`src/rtl/mode_led_pkg.sv`:
```
// Shared types and default timing constants for the mode indicator LED.
package mode_led_pkg;

    typedef enum logic [1:0] {
        ST_IDLE = 2'd0,
        ST_ON   = 2'd1,
        ST_OFF  = 2'd2,
        ST_GAP  = 2'd3
    } state_e;

    localparam int unsigned DEF_ON_CYC  = 2500000;
    localparam int unsigned DEF_OFF_CYC = 2500000;
    localparam int unsigned DEF_GAP_CYC = 10000000;

    // Largest of three phase lengths; sizes the shared cycle counter.
    function automatic int unsigned max3(input int unsigned a,
                                         input int unsigned b,
                                         input int unsigned c);
        int unsigned m;
        m = (a > b) ? a : b;
        return (m > c) ? m : c;
    endfunction

endpackage

```
`src/rtl/mode_led_phase_timer.sv`:
```
// Load/count-down cycle timer; expire flags the final cycle of a loaded phase.
module phase_timer #(
    parameter int unsigned W = 8
) (
    input  logic         clk,
    input  logic         rst_n,
    input  logic         load_i,
    input  logic [W-1:0] load_val_i,
    input  logic         run_i,
    output logic         expire_c_o
);

    logic [W-1:0] cnt_q;

    // Load takes precedence; otherwise count down and park at zero.
    always_ff @(posedge clk or negedge rst_n) begin
        if (!rst_n) begin
            cnt_q <= '0;
        end else if (load_i) begin
            cnt_q <= load_val_i;
        end else if (cnt_q != '0) begin
            cnt_q <= cnt_q - W'(1);
        end
    end

    // Expiry only matters while a timed phase is active.
    assign expire_c_o = run_i && (cnt_q == '0);

endmodule

```
`src/rtl/mode_led.sv`:
```
// Blinks the LED N times per frame (N = setting), then a dark gap, forever.
module mode_led
    import mode_led_pkg::*;
#(
    parameter int unsigned ON_CYC  = DEF_ON_CYC,
    parameter int unsigned OFF_CYC = DEF_OFF_CYC,
    parameter int unsigned GAP_CYC = DEF_GAP_CYC
) (
    input  logic       clk,
    input  logic       rst_n,
    input  logic [1:0] setting,
    output logic       led,
    output logic       frame_done
);

    localparam int unsigned MAX_CYC = max3(ON_CYC, OFF_CYC, GAP_CYC);
    localparam int unsigned CW      = $clog2(MAX_CYC) + 1;

    localparam logic [CW-1:0] ON_LOAD  = CW'(ON_CYC - 1);
    localparam logic [CW-1:0] OFF_LOAD = CW'(OFF_CYC - 1);
    localparam logic [CW-1:0] GAP_LOAD = CW'(GAP_CYC - 1);

    state_e        state_q, state_d;
    logic [1:0]    setting_q, setting_d;
    logic [1:0]    pulse_q, pulse_d;
    logic          led_q, led_d;
    logic          frame_done_q, frame_done_d;
    logic          tmr_load;
    logic [CW-1:0] tmr_load_val;
    logic          tmr_run;
    logic          tmr_expire;
    logic          change;

    phase_timer #(
        .W(CW)
    ) u_timer (
        .clk        (clk),
        .rst_n      (rst_n),
        .load_i     (tmr_load),
        .load_val_i (tmr_load_val),
        .run_i      (tmr_run),
        .expire_c_o (tmr_expire)
    );

    assign change  = (setting != setting_q);
    assign tmr_run = (state_q != ST_IDLE);

    // State, setting copy, pulse counter and output flops.
    always_ff @(posedge clk or negedge rst_n) begin
        if (!rst_n) begin
            state_q      <= ST_IDLE;
            setting_q    <= 2'd0;
            pulse_q      <= 2'd0;
            led_q        <= 1'b0;
            frame_done_q <= 1'b0;
        end else begin
            state_q      <= state_d;
            setting_q    <= setting_d;
            pulse_q      <= pulse_d;
            led_q        <= led_d;
            frame_done_q <= frame_done_d;
        end
    end

    // Phase sequencing; a setting change overrides any expiry on the same edge.
    always_comb begin
        state_d      = state_q;
        setting_d    = setting_q;
        pulse_d      = pulse_q;
        led_d        = (state_q == ST_ON);
        frame_done_d = 1'b0;
        tmr_load     = 1'b0;
        tmr_load_val = '0;

        case (state_q)
            ST_ON: begin
                if (tmr_expire) begin
                    state_d      = ST_OFF;
                    tmr_load     = 1'b1;
                    tmr_load_val = OFF_LOAD;
                end
            end
            ST_OFF: begin
                if (tmr_expire) begin
                    pulse_d  = pulse_q - 2'd1;
                    tmr_load = 1'b1;
                    if (pulse_q > 2'd1) begin
                        state_d      = ST_ON;
                        tmr_load_val = ON_LOAD;
                    end else begin
                        state_d      = ST_GAP;
                        tmr_load_val = GAP_LOAD;
                    end
                end
            end
            ST_GAP: begin
                if (tmr_expire) begin
                    state_d      = ST_ON;
                    pulse_d      = setting_q;
                    frame_done_d = 1'b1;
                    tmr_load     = 1'b1;
                    tmr_load_val = ON_LOAD;
                end
            end
            default: begin
            end
        endcase

        if (change) begin
            setting_d    = setting;
            pulse_d      = setting;
            frame_done_d = 1'b0;
            tmr_load     = 1'b1;
            if (setting != 2'd0) begin
                state_d      = ST_ON;
                tmr_load_val = ON_LOAD;
            end else begin
                state_d      = ST_IDLE;
                tmr_load_val = '0;
            end
        end
    end

    assign led        = led_q;
    assign frame_done = frame_done_q;

endmodule
```
`config.mk`:
```
export PLATFORM = asap7
export DESIGN_NAME = mode_led
export DESIGN_NICKNAME = d
export VERILOG_FILES = /design/src/rtl/mode_led_pkg.sv /design/src/rtl/mode_led_phase_timer.sv /design/src/rtl/mode_led.sv
export SDC_FILE = /design/constraint.sdc
export NUM_CORES = 1
export LEC_CHECK = 0
export ABC_AREA = 1
export ABC_CLOCK_PERIOD_IN_PS = 235
export BUFFER_PORTS_ARGS = -buffer_cell BUFx4_ASAP7_75t_R
export CORE_MARGIN = 1
export CORE_UTILIZATION = 47
export CORNER = BC
export DETAILED_ROUTE_END_ITERATION = 6
export HOLD_SLACK_MARGIN = 15.0
export PLACE_DENSITY = 0.75
export REMOVE_ABC_BUFFERS = 1
export SKIP_LAST_GASP = 1
export SYNTH_ARGS = -nofsm -noshare
export SYNTH_HDL_FRONTEND = slang
export SYNTH_SLANG_ARGS = --single-unit
```
`constraint.sdc`:
```
# times in ps, capacitances in fF
create_clock -name clk -period 235 [get_ports clk]
set_input_delay 23.5 -clock clk [delete_from_list [all_inputs] [get_ports clk]]
set_output_delay 23.5 -clock clk [all_outputs]
set_load 5 [all_outputs]
```
== Yosys cells after proc, flatten, opt, wreduce, memory -nomap -nowiden ==
Cells that the tools add are included.

* Memories: 0
* Bits in writable memories: 0
* Bits in registers: 33
* Bits of input ports: 4
* Logic and storage cells: 52
* Memory bits (read-only): 0
* Output and inout port bits: 2
* Bits in latches: 0

* Eq/ne operators: 7
* Multipliers: 0
* Add/subtract/negate cells: 2
* Shift-type cells: 0
* Reduce and logical (&&, ||, !) cells: 12
* Divide/modulo/power cells: 0
* Order comparisons: 1
* Bitwise logic cells: 0
* Multiplexer cells: 24

{| class="wikitable"
|+ Operator list
! cell !! count
|-
| $mux 25 || 3
|-
| $mux 24 || 2
|-
| $pmux 24 s2 || 1
|-
| $mux 22 || 2
|-
| $logic_not 25->1 || 1
|-
| $reduce_bool 25->1 || 1
|-
| $sub 25x1->25 const B || 1
|-
| $mux 2 || 8
|-
| $mux 1 || 6
|-
| $ne 3x3->1 const B || 2
|-
| $pmux 2 s3 || 1
|-
| $reduce_bool 2->1 || 3
|-
| $eq 2x2->1 const B || 2
|-
| $pmux 2 s2 || 1
|-
| $reduce_and 4->1 || 1
|-
| $reduce_bool 4->1 || 1
|-
| $ne 3x1->1 const B || 1
|-
| $reduce_and 3->1 || 1
|-
| $reduce_bool 3->1 || 1
|-
| $reduce_or 3->1 || 1
|-
| $eq 2x1->1 const B || 1
|-
| $gt 2x1->1 const B || 1
|-
| $ne 2x2->1 || 1
|-
| $reduce_or 2->1 || 1
|-
| 2 further kinds || 2
|}

== Logic depth before layout (Yosys ltp) ==
Gate-level depths: netlist of run 1.

* Depth in word-level cells: 6
* Gate-level depth with buffers: 10
* Gate-level depth less buffers: 9

== By module ==
A second synthesis of run 1 with hierarchy kept.

* Cells, all modules: 288
* Area, all modules: 38.287 um2

{| class="wikitable"
|+ Modules (own cells, without submodules)
! module !! area an instance (um2) !! instances !! sequential area each (um2) !! cells an instance
|-
| phase_timer || 29.510 || 1 || 9.477 || 225
|-
| mode_led || 8.777 || 1 || 3.033 || 63
|}

== Worst setup path before layout of run 1 ==
OpenSTA, ideal clock, no wires.

* Path kind: reg2reg
* From: reg u_timer.cnt_q[0]
* To: reg u_timer.cnt_q[11]
* Setup time: 15.0 ps
* Period minus slack after synthesis: 230.4 ps
* Path buffers: 1
* Path slack: 4.6 ps
* Arrival time: 215.5 ps
* Cell stages (with the launch flop): 10
* Data required time: 220.0 ps
* Path through: DFFASRHQNx1 -> NAND2x2 -> NOR2x1 -> NAND2x2 -> NOR2x2 -> NAND2x2 -> INVx2 -> AOI21x1 -> BUFx6f -> AND4x1

* Cells in the longest elaborated chain, start to end: 6
* Elaborated cells on any way between the ends: 13
* Those cells by class: add/sub (1); mux (8); reduce/logical (4)

{| class="wikitable"
|+ Ends and longest elaborated chain
! item !! line !! text
|-
| start: declaration || mode_led_phase_timer.sv:13 || <nowiki>logic [W-1:0] cnt_q;</nowiki>
|-
| start signal: assignment || mode_led_phase_timer.sv:20 || <nowiki>cnt_q <= load_val_i;</nowiki>
|-
| start signal: assignment || mode_led_phase_timer.sv:22 || <nowiki>cnt_q <= cnt_q - W'(1);</nowiki>
|-
| branches (longest 6 deep; another with $sub 25x1->25) || - ||
|}

Several ways; the timed one is not identified. The select of a mux whose other input is x is not followed.
A chain may end at the register's enable or synchronous reset.

== Worst setup path in the final report of run 1 ==
* From: reg u_timer.cnt_q[0]
* To: reg u_timer.cnt_q[8]

* Cells in the longest elaborated chain, start to end: 6
* Elaborated cells on any way between the ends: 14
* Those cells by class: add/sub (1); mux (9); reduce/logical (4)

{| class="wikitable"
|+ Ends and longest elaborated chain
! item
|-
| branches (longest 6 deep; another with $sub 25x1->25)
|}

Several ways; the timed one is not identified. The select of a mux whose other input is x is not followed.

==> results of run 1 <==
==> metal layers <==
layer | part of all wire [%] | GRT usage [%]
M4 | 5.1 | 1.347
M2 | 41 | 14.11
M3 | 51 | 12.31
M6 | 0 | 0
M7 | 0 | 0
M5 | 2.2 | 2.103
==> state kept, by name, summed over array words and instances (netlist names) <==
signal         flops
led                1
setting_q          2
u_timer.cnt_q     25
frame_done         1
pulse_q            2
state_q            2
==> power breakdown <==
group          leakage [nW]  total [mW]  internal, mW  switching (mW)
logic                  15.9       0.187        0.0818           0.105
registers              3.65       0.207         0.180          0.0266
clock network         0.413       0.122        0.0532          0.0687
==> layout by cell type, fill, tap and decap left out, types with 3 or more instances in the layout <==
| cell type | count |
|---|---|
| AND3x1 | 10 |
| NAND2x1 | 34 |
| BUFx3 | 16 |
| OAI21x1 | 13 |
| NOR2x1 | 20 |
| DFFASRHQNx1 | 33 |
| INVx1 | 25 |
| NAND2x2 | 8 |
| XNOR2x2 | 11 |
| NOR2x2 | 3 |
| XOR2x2 | 5 |
| NAND3x1 | 6 |
| BUFx2 | 14 |
| AND4x1 | 3 |
| AOI21x1 | 27 |
| BUFx6f | 3 |
| TIEHIx1 | 33 |
| AND2x2 | 6 |
| BUFx4 | 5 |
==> tightest hold or removal path, stage by stage <==
cell   delay [ps]
BUFx2          10
BUFx2          12
BUFx4          19
BUFx2          14
==> synthesized netlist by cell type <==
master	n	area [sq um]
TIEHIx1	1	0.04374
OA211x2	1	0.1166
BUFx2	3	0.2187
NAND3x1	6	0.9623
NOR2x2	3	0.4374
AOI211x1	1	0.1750
OAI21x1	13	1.516
NOR2x1	20	1.750
INVx2	1	0.05832
NOR3x1	2	0.3208
NAND2x2	8	1.166
OA21x2	2	0.2041
AND2x2	6	0.5249
AND4x1	3	0.3062
NAND2x1	34	2.974
AND3x1	10	0.8748
OAI22x1	2	0.2916
XNOR2x2	11	1.764
DFFASRHQNx1	33	12.51
BUFx3	1	0.08748
OR2x2	1	0.08748
AOI21x1	27	3.149
BUFx6f	4	0.5832
XOR2x2	5	0.8019
INVx1	25	1.094
OR4x1	1	0.1021
AO21x1	2	0.1750
==> how the worst max path moves through the flow <==
stage / from / to / slack [ps] / depth (start not counted)
2_1_floorplan: u_timer.cnt_q[0] / u_timer.cnt_q[0] / -99 / 9
3_3_place_gp: u_timer.cnt_q[17] / u_timer.cnt_q[6] / 12 / 10
3_5_place_dp: u_timer.cnt_q[17] / u_timer.cnt_q[12] / 10 / 10
4_1_cts: u_timer.cnt_q[0] / u_timer.cnt_q[21] / 6 / 9
5_1_grt: u_timer.cnt_q[0] / u_timer.cnt_q[21] / -2 / 9
6_report: u_timer.cnt_q[0] / u_timer.cnt_q[8] / 5 / 9
==> repair_timing <==
action | CTS | global route
hold endpoints to repair | 36 | 1
setup buffers | 0 | 2
hold buffers | 7 | 1
setup endpoints to repair | 0 | 8
==> cells by family after synthesis <==
logic type	share of synthesized area (%)
xor+xnor	7.946
buf+inv	6.321
simple gates	29.44
flops	38.74
compound gates	17.43
other cells	0.1354
==> layout make-up <==
cell class / instances / share of cell area, %
multi-input combinational: 158 / 46.46
sequential: 33 / 32.84
timing repair buffer: 32 / 7.692
tap: 60 / 4.592
tie: 33 / 3.789
inverter: 26 / 3.023
clock buffer: 7 / 1.607
==> through the flow <==
step	setup WS [ps]	hold slack (ps)	cells	utilization, %	TNS, ps
after floorplan	-98.94	6.597	250	-	-2435
after CTS	5.743	15.09	346	56.56	0
after detailed placement	9.691	31.97	332	54.88	0
after global placement	12.09	31.79	332	54.88	0
final	5.304	27.56	349	56.93	0
after global routing	-1.602	26.18	349	56.93	-2.087
==> flow_metrics.py, run 1 <==
metrics = {
    "status": {
        "status": "finished clean",
    },
    "sta": {
        "rsz0062_at_grt": "true",
        "drv_slew": 0,
        "fin_crit_sh_pct": 97.74,
        "final.min_clock_period_ps": 229.7,
        "timing.fmax_ghz": 4.354,
        "worst_pin_slew_ps": 110.1,
        "max-slew-margin-rel_pct": 65.60,
        "hold_viol": 0,
        "skew_ps": 3.478,
        "setup_viol": 0,
    },
    "worst_setup_path": {
        "path_class": "flop to flop",
        "critPathLaunchType": "flop",
        "critPathSlowestCell": "DFFASRHQNx1",
        "cp_num_buf_inv": 3,
        "critical_path.top_delay_family": "simple AND/OR/NAND/NOR gates",
        "end_kind": "flop",
        "crit_chain": "NAND2x2 -> NOR2x1 -> BUFx3 -> AND4x1 -> NAND2x1 -> INVx1 -> AND2x2 -> BUFx6f -> AOI21x1",
        "crit_fanout": 20,
        "cpPeakStageDelay_ps": 56,
        "r2r_slack_ps": 5,
        "r2r_end": "u_timer.cnt_q[8]",
        "r2r-start": "u_timer.cnt_q[0]",
        "cp_data_required_time_ps": 259,
        "rr_worst_depth": 9,
        "arrival_ps": 254,
    },
    "clock_tree": {
        "clk_path_buf_depth": 2,
        "clkTransAtPathRegs_ps": 22,
        "clock_latency_ps": 37,
        "cts_buffers": 5,
        "clock-sinks": 33,
        "clockRootBuffer": "BUFx2",
        "htree_num_levels": 2,
        "cts_tree": "done",
        "cts_resized": 0,
    },
    "routing": {
        "first_pass_iters": 3,
        "drt_iter0_markers": 39,
        "wl_m2_microns": 203,
        "drc_errors": 0,
        "viasPerCell": 5.802,
        "wl_m4_microns": 25,
        "postRouteAntennaNets": 0,
        "vias": 2025,
        "wl_m3_microns": 250,
        "wirelength_microns": 491,
        "routedWlPerCell_microns": 1.407,
    },
    "cells_and_area": {
        "multi_input_area_sq_um": 17.70,
        "diodes": 0,
        "fin_nets": 293,
        "fillers": 379,
        "drive_above_1_share_pct": 26.64,
        "final_area_sq_um": 38.10,
        "area_growth_pct": 17.97,
        "seqCellArea_sq_um": 12.51,
    },
    "yosys": {
        "ys_seq_area_share_pct": 38.74,
        "synth-seq-cells": 33,
        "yosysUniqueCellTypes": 27,
        "avgSynthCellArea_sq_um": 0.1429,
        "synth_area_sq_um": 32.30,
        "ys_warn_count": 1,
        "synth_cells": 226,
    },
    "power": {
        "post-layout-total-power_mw": 0.5156,
        "powerDensity_nw_per_um2": 13530,
        "ir_drop_mv": 3.540,
        "leakage_nw": 19.96,
    },
    "global_route": {
        "overflow": 0,
        "grt_pass1_wl_microns": 852,
        "grt_pass1_vias": 1909,
        "grt_max_degree": 34,
        "track_usage_pct": 6.132,
    },
    "floorplanning": {
        "io_pins": 6,
        "fp-row-count": 30,
        "die_x_microns": 10.29,
        "coreArea_sq_um": 66.92,
        "die_y_microns": 10.29,
        "start_util_pct": 48.26,
        "die_area_sq_um": 105.9,
    },
    "worst_hold_path": {
        "min_path_type": "input port to flop",
        "whs_endpoint": "setting_q[1]",
        "hold_start": "setting[1]",
        "min_path_cells": 4,
    },
    "placed_design": {
        "gp_congestion": 0.5628,
        "port-buffer-count": 5,
        "place_area_sq_um": 36.73,
        "place_hpwl_microns": 366.3,
    },
    "flow_run": {
        "drv_cap": 0,
    },
}
(Power assumes the default switching activity.)
==> run 2, diff against run 1 <==
Settings changed: ABC_CLOCK_PERIOD_IN_PS 235 to 265, BUFFER_PORTS_ARGS -buffer_cell BUFx4_ASAP7_75t_R to default, DONT_BUFFER_PORTS from default to 1, PLACE_DENSITY 0.75 to 0.72.
Clock period 235 ps to 265 ps, I/O delays scaled along.
==> run 2 against run 1 <==
  * Core utilization shrank 2.3 points
  * Via count is 5.7% lower
  * Sequential power is 11% lower
  * Critical endpoint is now u_timer.cnt_q[12]
  * Final cell count is 4.9% lower
  * Sequential share of layout area rose by 1.4 points
  * Power shrank 7.3%
  * Critical path type unchanged
  * First-iteration DRC count fell by 21%
==> flow_metrics.py, run 2 (synthesis results as in run 1) <==
metrics = {
    "routing": {
        "viasPerCell": 5.750,
        "first_pass_iters": 4,
        "vias": 1909,
        "wl_m3_microns": 235,
        "wl_m2_microns": 201,
        "top_layer": "M5",
        "postRouteAntennaNets": 0,
        "wirelength_microns": 464,
        "drt_iter0_markers": 31,
        "drc_errors": 0,
        "wl_m4_microns": 18,
        "routedWlPerCell_microns": 1.398,
    },
    "clock_tree": {
        "clk_path_buf_depth": 2,
        "clock-sinks": 33,
        "cts_tree": "done",
        "postCtsSetupBuffers": 0,
        "clockRootBuffer": "BUFx2",
        "clock_latency_ps": 38,
        "clkTransAtPathRegs_ps": 24,
        "cts_buffers": 5,
        "cts_resized": 0,
        "htree_num_levels": 2,
    },
    "worst_setup_path": {
        "end_kind": "flop",
        "arrival_ps": 275,
        "r2r-start": "u_timer.cnt_q[16]",
        "crit_start": "u_timer.cnt_q[16]",
        "cp_data_required_time_ps": 296,
        "path_class": "flop to flop",
        "critPathLaunchType": "flop",
        "crit_fanout": 20,
    },
    "cells_and_area": {
        "regMostFlops": "u_timer.cnt_q",
        "area_growth_pct": 13.27,
        "largest_reg_flops": 25,
        "final_cell_mix": "34 x NAND2x1, 33 x DFFASRHQNx1, 33 x TIEHIx1",
        "diodes": 0,
        "fin_nets": 275,
        "fillers": 361,
        "layout_commonest_cell": "NAND2x1",
        "final_core_util_pct": 54.66,
        "drive_above_1_share_pct": 22.06,
        "final_cells": 332,
    },
    "floorplanning": {
        "die_area_sq_um": 105.9,
        "coreArea_sq_um": 66.92,
        "fp-row-count": 30,
        "die_y_microns": 10.29,
        "start_util_pct": 48.26,
        "io_pins": 6,
        "die_x_microns": 10.29,
    },
    "sta": {
        "hold_viol": 0,
        "fin_crit_sh_pct": 92.00,
        "max-slew-margin-rel_pct": 67.76,
        "worst_pin_slew_ps": 103.2,
        "final.min_clock_period_ps": 243.8,
        "rsz0062_at_grt": "false",
        "setup_viol": 0,
        "timing.fmax_ghz": 4.102,
        "skew_ps": 4.128,
        "drv_slew": 0,
    },
    "worst_hold_path": {
        "min_path_type": "input port to async pin",
    },
    "power": {
        "leakage_nw": 18.13,
        "ir_drop_mv": 3.092,
        "powerDensity_nw_per_um2": 13060,
    },
    "placed_design": {
        "port-buffer-count": 0,
        "gp_congestion": 0.5313,
        "placed_cells": 313,
        "place_hpwl_microns": 338.1,
    },
    "global_route": {
        "grt_pass1_wl_microns": 830,
        "grt_pass1_vias": 1796,
        "track_usage_pct": 5.922,
        "overflow": 0,
        "grt_max_degree": 34,
    },
    "status": {
        "status": "finished clean",
    },
    "flow_run": {
        "drv_cap": 0,
    },
}
## run 2: changes by cell type in the layout (fill, tap and decap cells not counted), sizes merged
cell,before,now
BUF,39,22
## run 2: final cells by class
cell class	count	area, sq um	area share [%]
multi-input cells	158	17.70	48.39
clock buffers	8	0.9040	2.471
well taps	60	1.750	4.783
repair buffers	14	1.123	3.069
inverters	26	1.152	3.149
tie cells	33	1.443	3.946
flip-flops and latches	33	12.51	34.20
## run 2: report_power, final
part / switching (mW) / internal, mW / total, mW
registers: 0.0257 / 0.160 / 0.185
logic: 0.0875 / 0.0607 / 0.148
clock network: 0.0635 / 0.0809 / 0.144
## run 2: per-stage QoR
step / setup WS (ps) / power, mW / TNS, ps / area [sq um] / hold WS [ps]
3_3_place_gp: 29.14 / 0.3286 / 0 / 34.88 / 10.20
3_5_place_dp: 27.19 / 0.3297 / 0 / 34.88 / 10.25
6_report: 21.20 / 0.4779 / 0 / 36.58 / 15.87
4_1_cts: 23.14 / 0.4801 / 0 / 36.58 / 19.15
2_1_floorplan: -68.94 / 0.3178 / -1625 / 32.81 / 9.597
5_1_grt: 11.03 / 0.4943 / 0 / 36.58 / 18.68
## run 2: timing repair
action	4_1_cts	5_1_grt
hold buffers	11	0
setup endpoints to repair	0	0
endpoints found under the hold margin	37	0
## run 2: critical path, stage by stage, from the launching register on
cell,delay [ps]
DFFASRHQNx1,57
NAND2x1,23
NOR2x1,13
NAND2x1,18
NOR2x2,16
NAND2x2,18
INVx2,7
AOI21x1,12
AND2x2,52
AOI21x1,14
## run 2: final timing paths
check	to	slack (ps)	depth (start not counted)
worst max-delay path	u_timer.cnt_q[12]	21	9
min in group clk	setting_q[0]	25	4
worst min-delay path	u_timer.cnt_q[16]	16	2
worst min register to register	u_timer.cnt_q[24]	37	1
worst max register to register	u_timer.cnt_q[12]	21	9
max in group asynchronous	u_timer.cnt_q[4]	227	2
## run 2: per-layer routing
metal  up-vias  track usage, %
M1         777               -
M2        1088           14.24
M3          36           11.47
M4           8           1.647
M5           0           1.558
M6           0               0
M7           -               0
==> run 3, diff against run 2 <==
Settings changed: ABC_AREA 1 to default, CTS_BUF_LIST from default to BUFx8_ASAP7_75t_R, RECOVER_POWER from default to 25.
==> run 3 against run 2 <==
  * Via count grew 12%
  * Synthesized area shrank 3.4%
  * Setup slack gained 0.87 ps
  * Combinational power shrank 29%
  * Register-to-register slack is essentially flat
  * Power shrank 7.6%
  * Sequential cell count is the same
  * Maximum frequency grew 0.36%
  * Sequential power shrank 8%
  * Count of clock-buffer cells in the layout shrank 2
  * Critical path depth shrank 4
  * Largest power group unchanged
==> flow_metrics.py, run 3 <==
metrics = {
    "clock_tree": {
        "clkTransAtPathRegs_ps": 11,
        "cts_resized": 0,
        "cts_tree": "done",
        "postCtsSetupBuffers": 0,
        "htree_num_levels": 2,
        "clockRootBuffer": "BUFx8",
        "cts.hold.buffers_added": 8,
        "clock_latency_ps": 36,
        "clock-sinks": 33,
        "clk_path_buf_depth": 2,
        "cts_buffers": 5,
    },
    "floorplanning": {
        "die_y_microns": 10.15,
        "die_x_microns": 10.15,
        "die_area_sq_um": 103.0,
        "io_pins": 6,
        "coreArea_sq_um": 63.42,
        "fp-row-count": 29,
        "start_util_pct": 49.20,
    },
    "yosys": {
        "synth_top_flop_cell": "DFFASRHQNx1",
        "async_flop_share_pct": 100.0,
        "synth-seq-cells": 33,
        "yosysMostFrequentCell": "DFFASRHQNx1",
        "synth_top_area_cell": "DFFASRHQNx1",
        "synth_area_sq_um": 31.20,
        "synth_top_area_share_pct": 40.09,
        "yosysUniqueCellTypes": 31,
        "ys_seq_area_share_pct": 40.09,
        "ys_warn_count": 1,
        "synthTopCellsByArea": "DFFASRHQNx1 40%, XOR2x2 6.7%, AND3x1 5.0%",
        "synth_common_cells": "33 x DFFASRHQNx1, 18 x AND3x1, 15 x INVx1, 13 x XOR2x2, 12 x OA21x2",
        "synth_cells": 211,
        "avgSynthCellArea_sq_um": 0.1479,
    },
    "placed_design": {
        "placed_cells": 294,
        "port-buffer-count": 0,
        "place_hpwl_microns": 382.4,
        "gp_congestion": 0.5681,
        "place_area_sq_um": 33.62,
    },
    "global_route": {
        "track_usage_pct": 6.927,
        "grt_max_degree": 34,
        "grt_pass1_wl_microns": 884,
        "overflow": 0,
        "grt_pass1_vias": 1849,
    },
    "cells_and_area": {
        "final_area_sq_um": 35.30,
        "final_cells": 309,
        "diodes": 0,
        "area_growth_pct": 13.13,
        "fin_nets": 255,
        "multi_input_area_sq_um": 17.00,
        "fillers": 331,
        "final_cell_mix": "33 x DFFASRHQNx1, 33 x TIEHIx1, 18 x AND3x1",
        "regMostFlops": "u_timer.cnt_q",
        "seqCellArea_sq_um": 12.51,
        "drive_above_1_share_pct": 29.88,
        "largest_reg_flops": 25,
        "final_core_util_pct": 55.66,
    },
    "routing": {
        "routedWlPerCell_microns": 1.757,
        "viasPerCell": 6.945,
        "postRouteAntennaNets": 0,
        "wirelength_microns": 543,
        "first_pass_iters": 3,
        "vias": 2146,
        "drc_errors": 0,
        "drt_iter0_markers": 20,
    },
    "flow_run": {
        "drv_cap": 0,
    },
    "worst_setup_path": {
        "crit_fanout": 22,
        "critical_path.top_delay_family": "simple AND/OR/NAND/NOR gates",
        "critPathSlowestCell": "DFFASRHQNx1",
        "cp_data_required_time_ps": 297,
        "arrival_ps": 275,
        "cpPeakStageDelay_ps": 54,
        "critPathLaunchType": "flop",
        "crit_chain": "AND4x1 -> AND3x2 -> AO31x2 -> OA211x2 -> NOR2x2",
        "path_class": "flop to flop",
        "end_kind": "flop",
        "cp_num_buf_inv": 0,
    },
    "sta": {
        "timing.fmax_ghz": 4.116,
        "rsz0062_at_grt": "false",
        "worst_pin_slew_ps": 106.0,
        "max-slew-margin-rel_pct": 66.86,
        "setup_viol": 0,
        "tns_ps": 0,
        "final.min_clock_period_ps": 242.9,
        "skew_ps": 1.730,
        "hold_viol": 0,
        "drv_slew": 0,
        "fin_crit_sh_pct": 91.67,
    },
    "power": {
        "post-layout-total-power_mw": 0.4415,
        "leakage_nw": 18.03,
        "powerDensity_nw_per_um2": 12510,
        "ir_drop_mv": 3.984,
    },
    "worst_hold_path": {
        "min_path_type": "input port to flop",
    },
    "status": {
        "status": "finished clean",
    },
}
-- run 3: kinds of logic after synthesis --
group / synth area share (%)
compound gates: 16.92
xor+xnor: 8.738
other cells: 0.1402
buf+inv: 5.280
flops: 40.09
simple gates: 28.83
-- run 3: through the flow --
| step | hold WS (ps) | setup slack, ps |
|---|---|---|
| floorplan | 9.597 | 20.63 |
| global placement | 10.36 | 30.12 |
| finish | 16.04 | 22.07 |
| CTS | 15.88 | 23.56 |
| global route | 15.80 | 13.71 |
| detailed placement | 10.31 | 25.28 |
-- run 3: layout make-up --
class / count / area share (%)
Timing Repair Buffer: 11 / 2.561
Clock buffer: 6 / 2.974
Inverter: 15 / 1.859
Tap cell: 58 / 4.791
Tie cell: 33 / 4.089
Clock inverter: 1 / 0.1239
Sequential cell: 33 / 35.44
Multi-Input combinational cell: 152 / 48.16
-- run 3: final timing paths --
| path | from | end | slack, ps | cells past startpoint |
|---|---|---|---|---|
| max | u_timer.cnt_q[0] | u_timer.cnt_q[4] | 22 | 5 |
| min | setting[0] | setting_q[0] | 16 | 3 |
| max reg2reg | u_timer.cnt_q[0] | u_timer.cnt_q[4] | 22 | 5 |
| min reg2reg | u_timer.cnt_q[24] | u_timer.cnt_q[24] | 53 | 2 |
| max in group asynchronous | rst_n | frame_done | 223 | 2 |
| min in group asynchronous | rst_n | u_timer.cnt_q[4] | 20 | 2 |
-- run 3: worst register-to-register path, stage by stage, from the launching register on --
cell and delay, ps:
DFFASRHQNx1 54, AND4x1 47, AND3x2 44, AO31x2 47, OA211x2 41, NOR2x2 7
-- run 3: metal layers --
layer / GRT usage, % / part of all wire, % / wire, microns / vias to the layer above
M1: - / - / - / 790
M2: 17.00 / 40 / 219 / 1234
M3: 13.16 / 50 / 270 / 115
M4: 2.068 / 8.5 / 46 / 7
M5: 1.606 / 1.3 / 7 / 0
M6: 0 / 0 / 0 / 0
M7: 0 / 0 / 0 / -
-- run 3: report_power, final --
group	internal, mW	switching (mW)
Clock	0.103	0.0627
Sequential	0.152	0.0187
Combinational	0.0488	0.0561
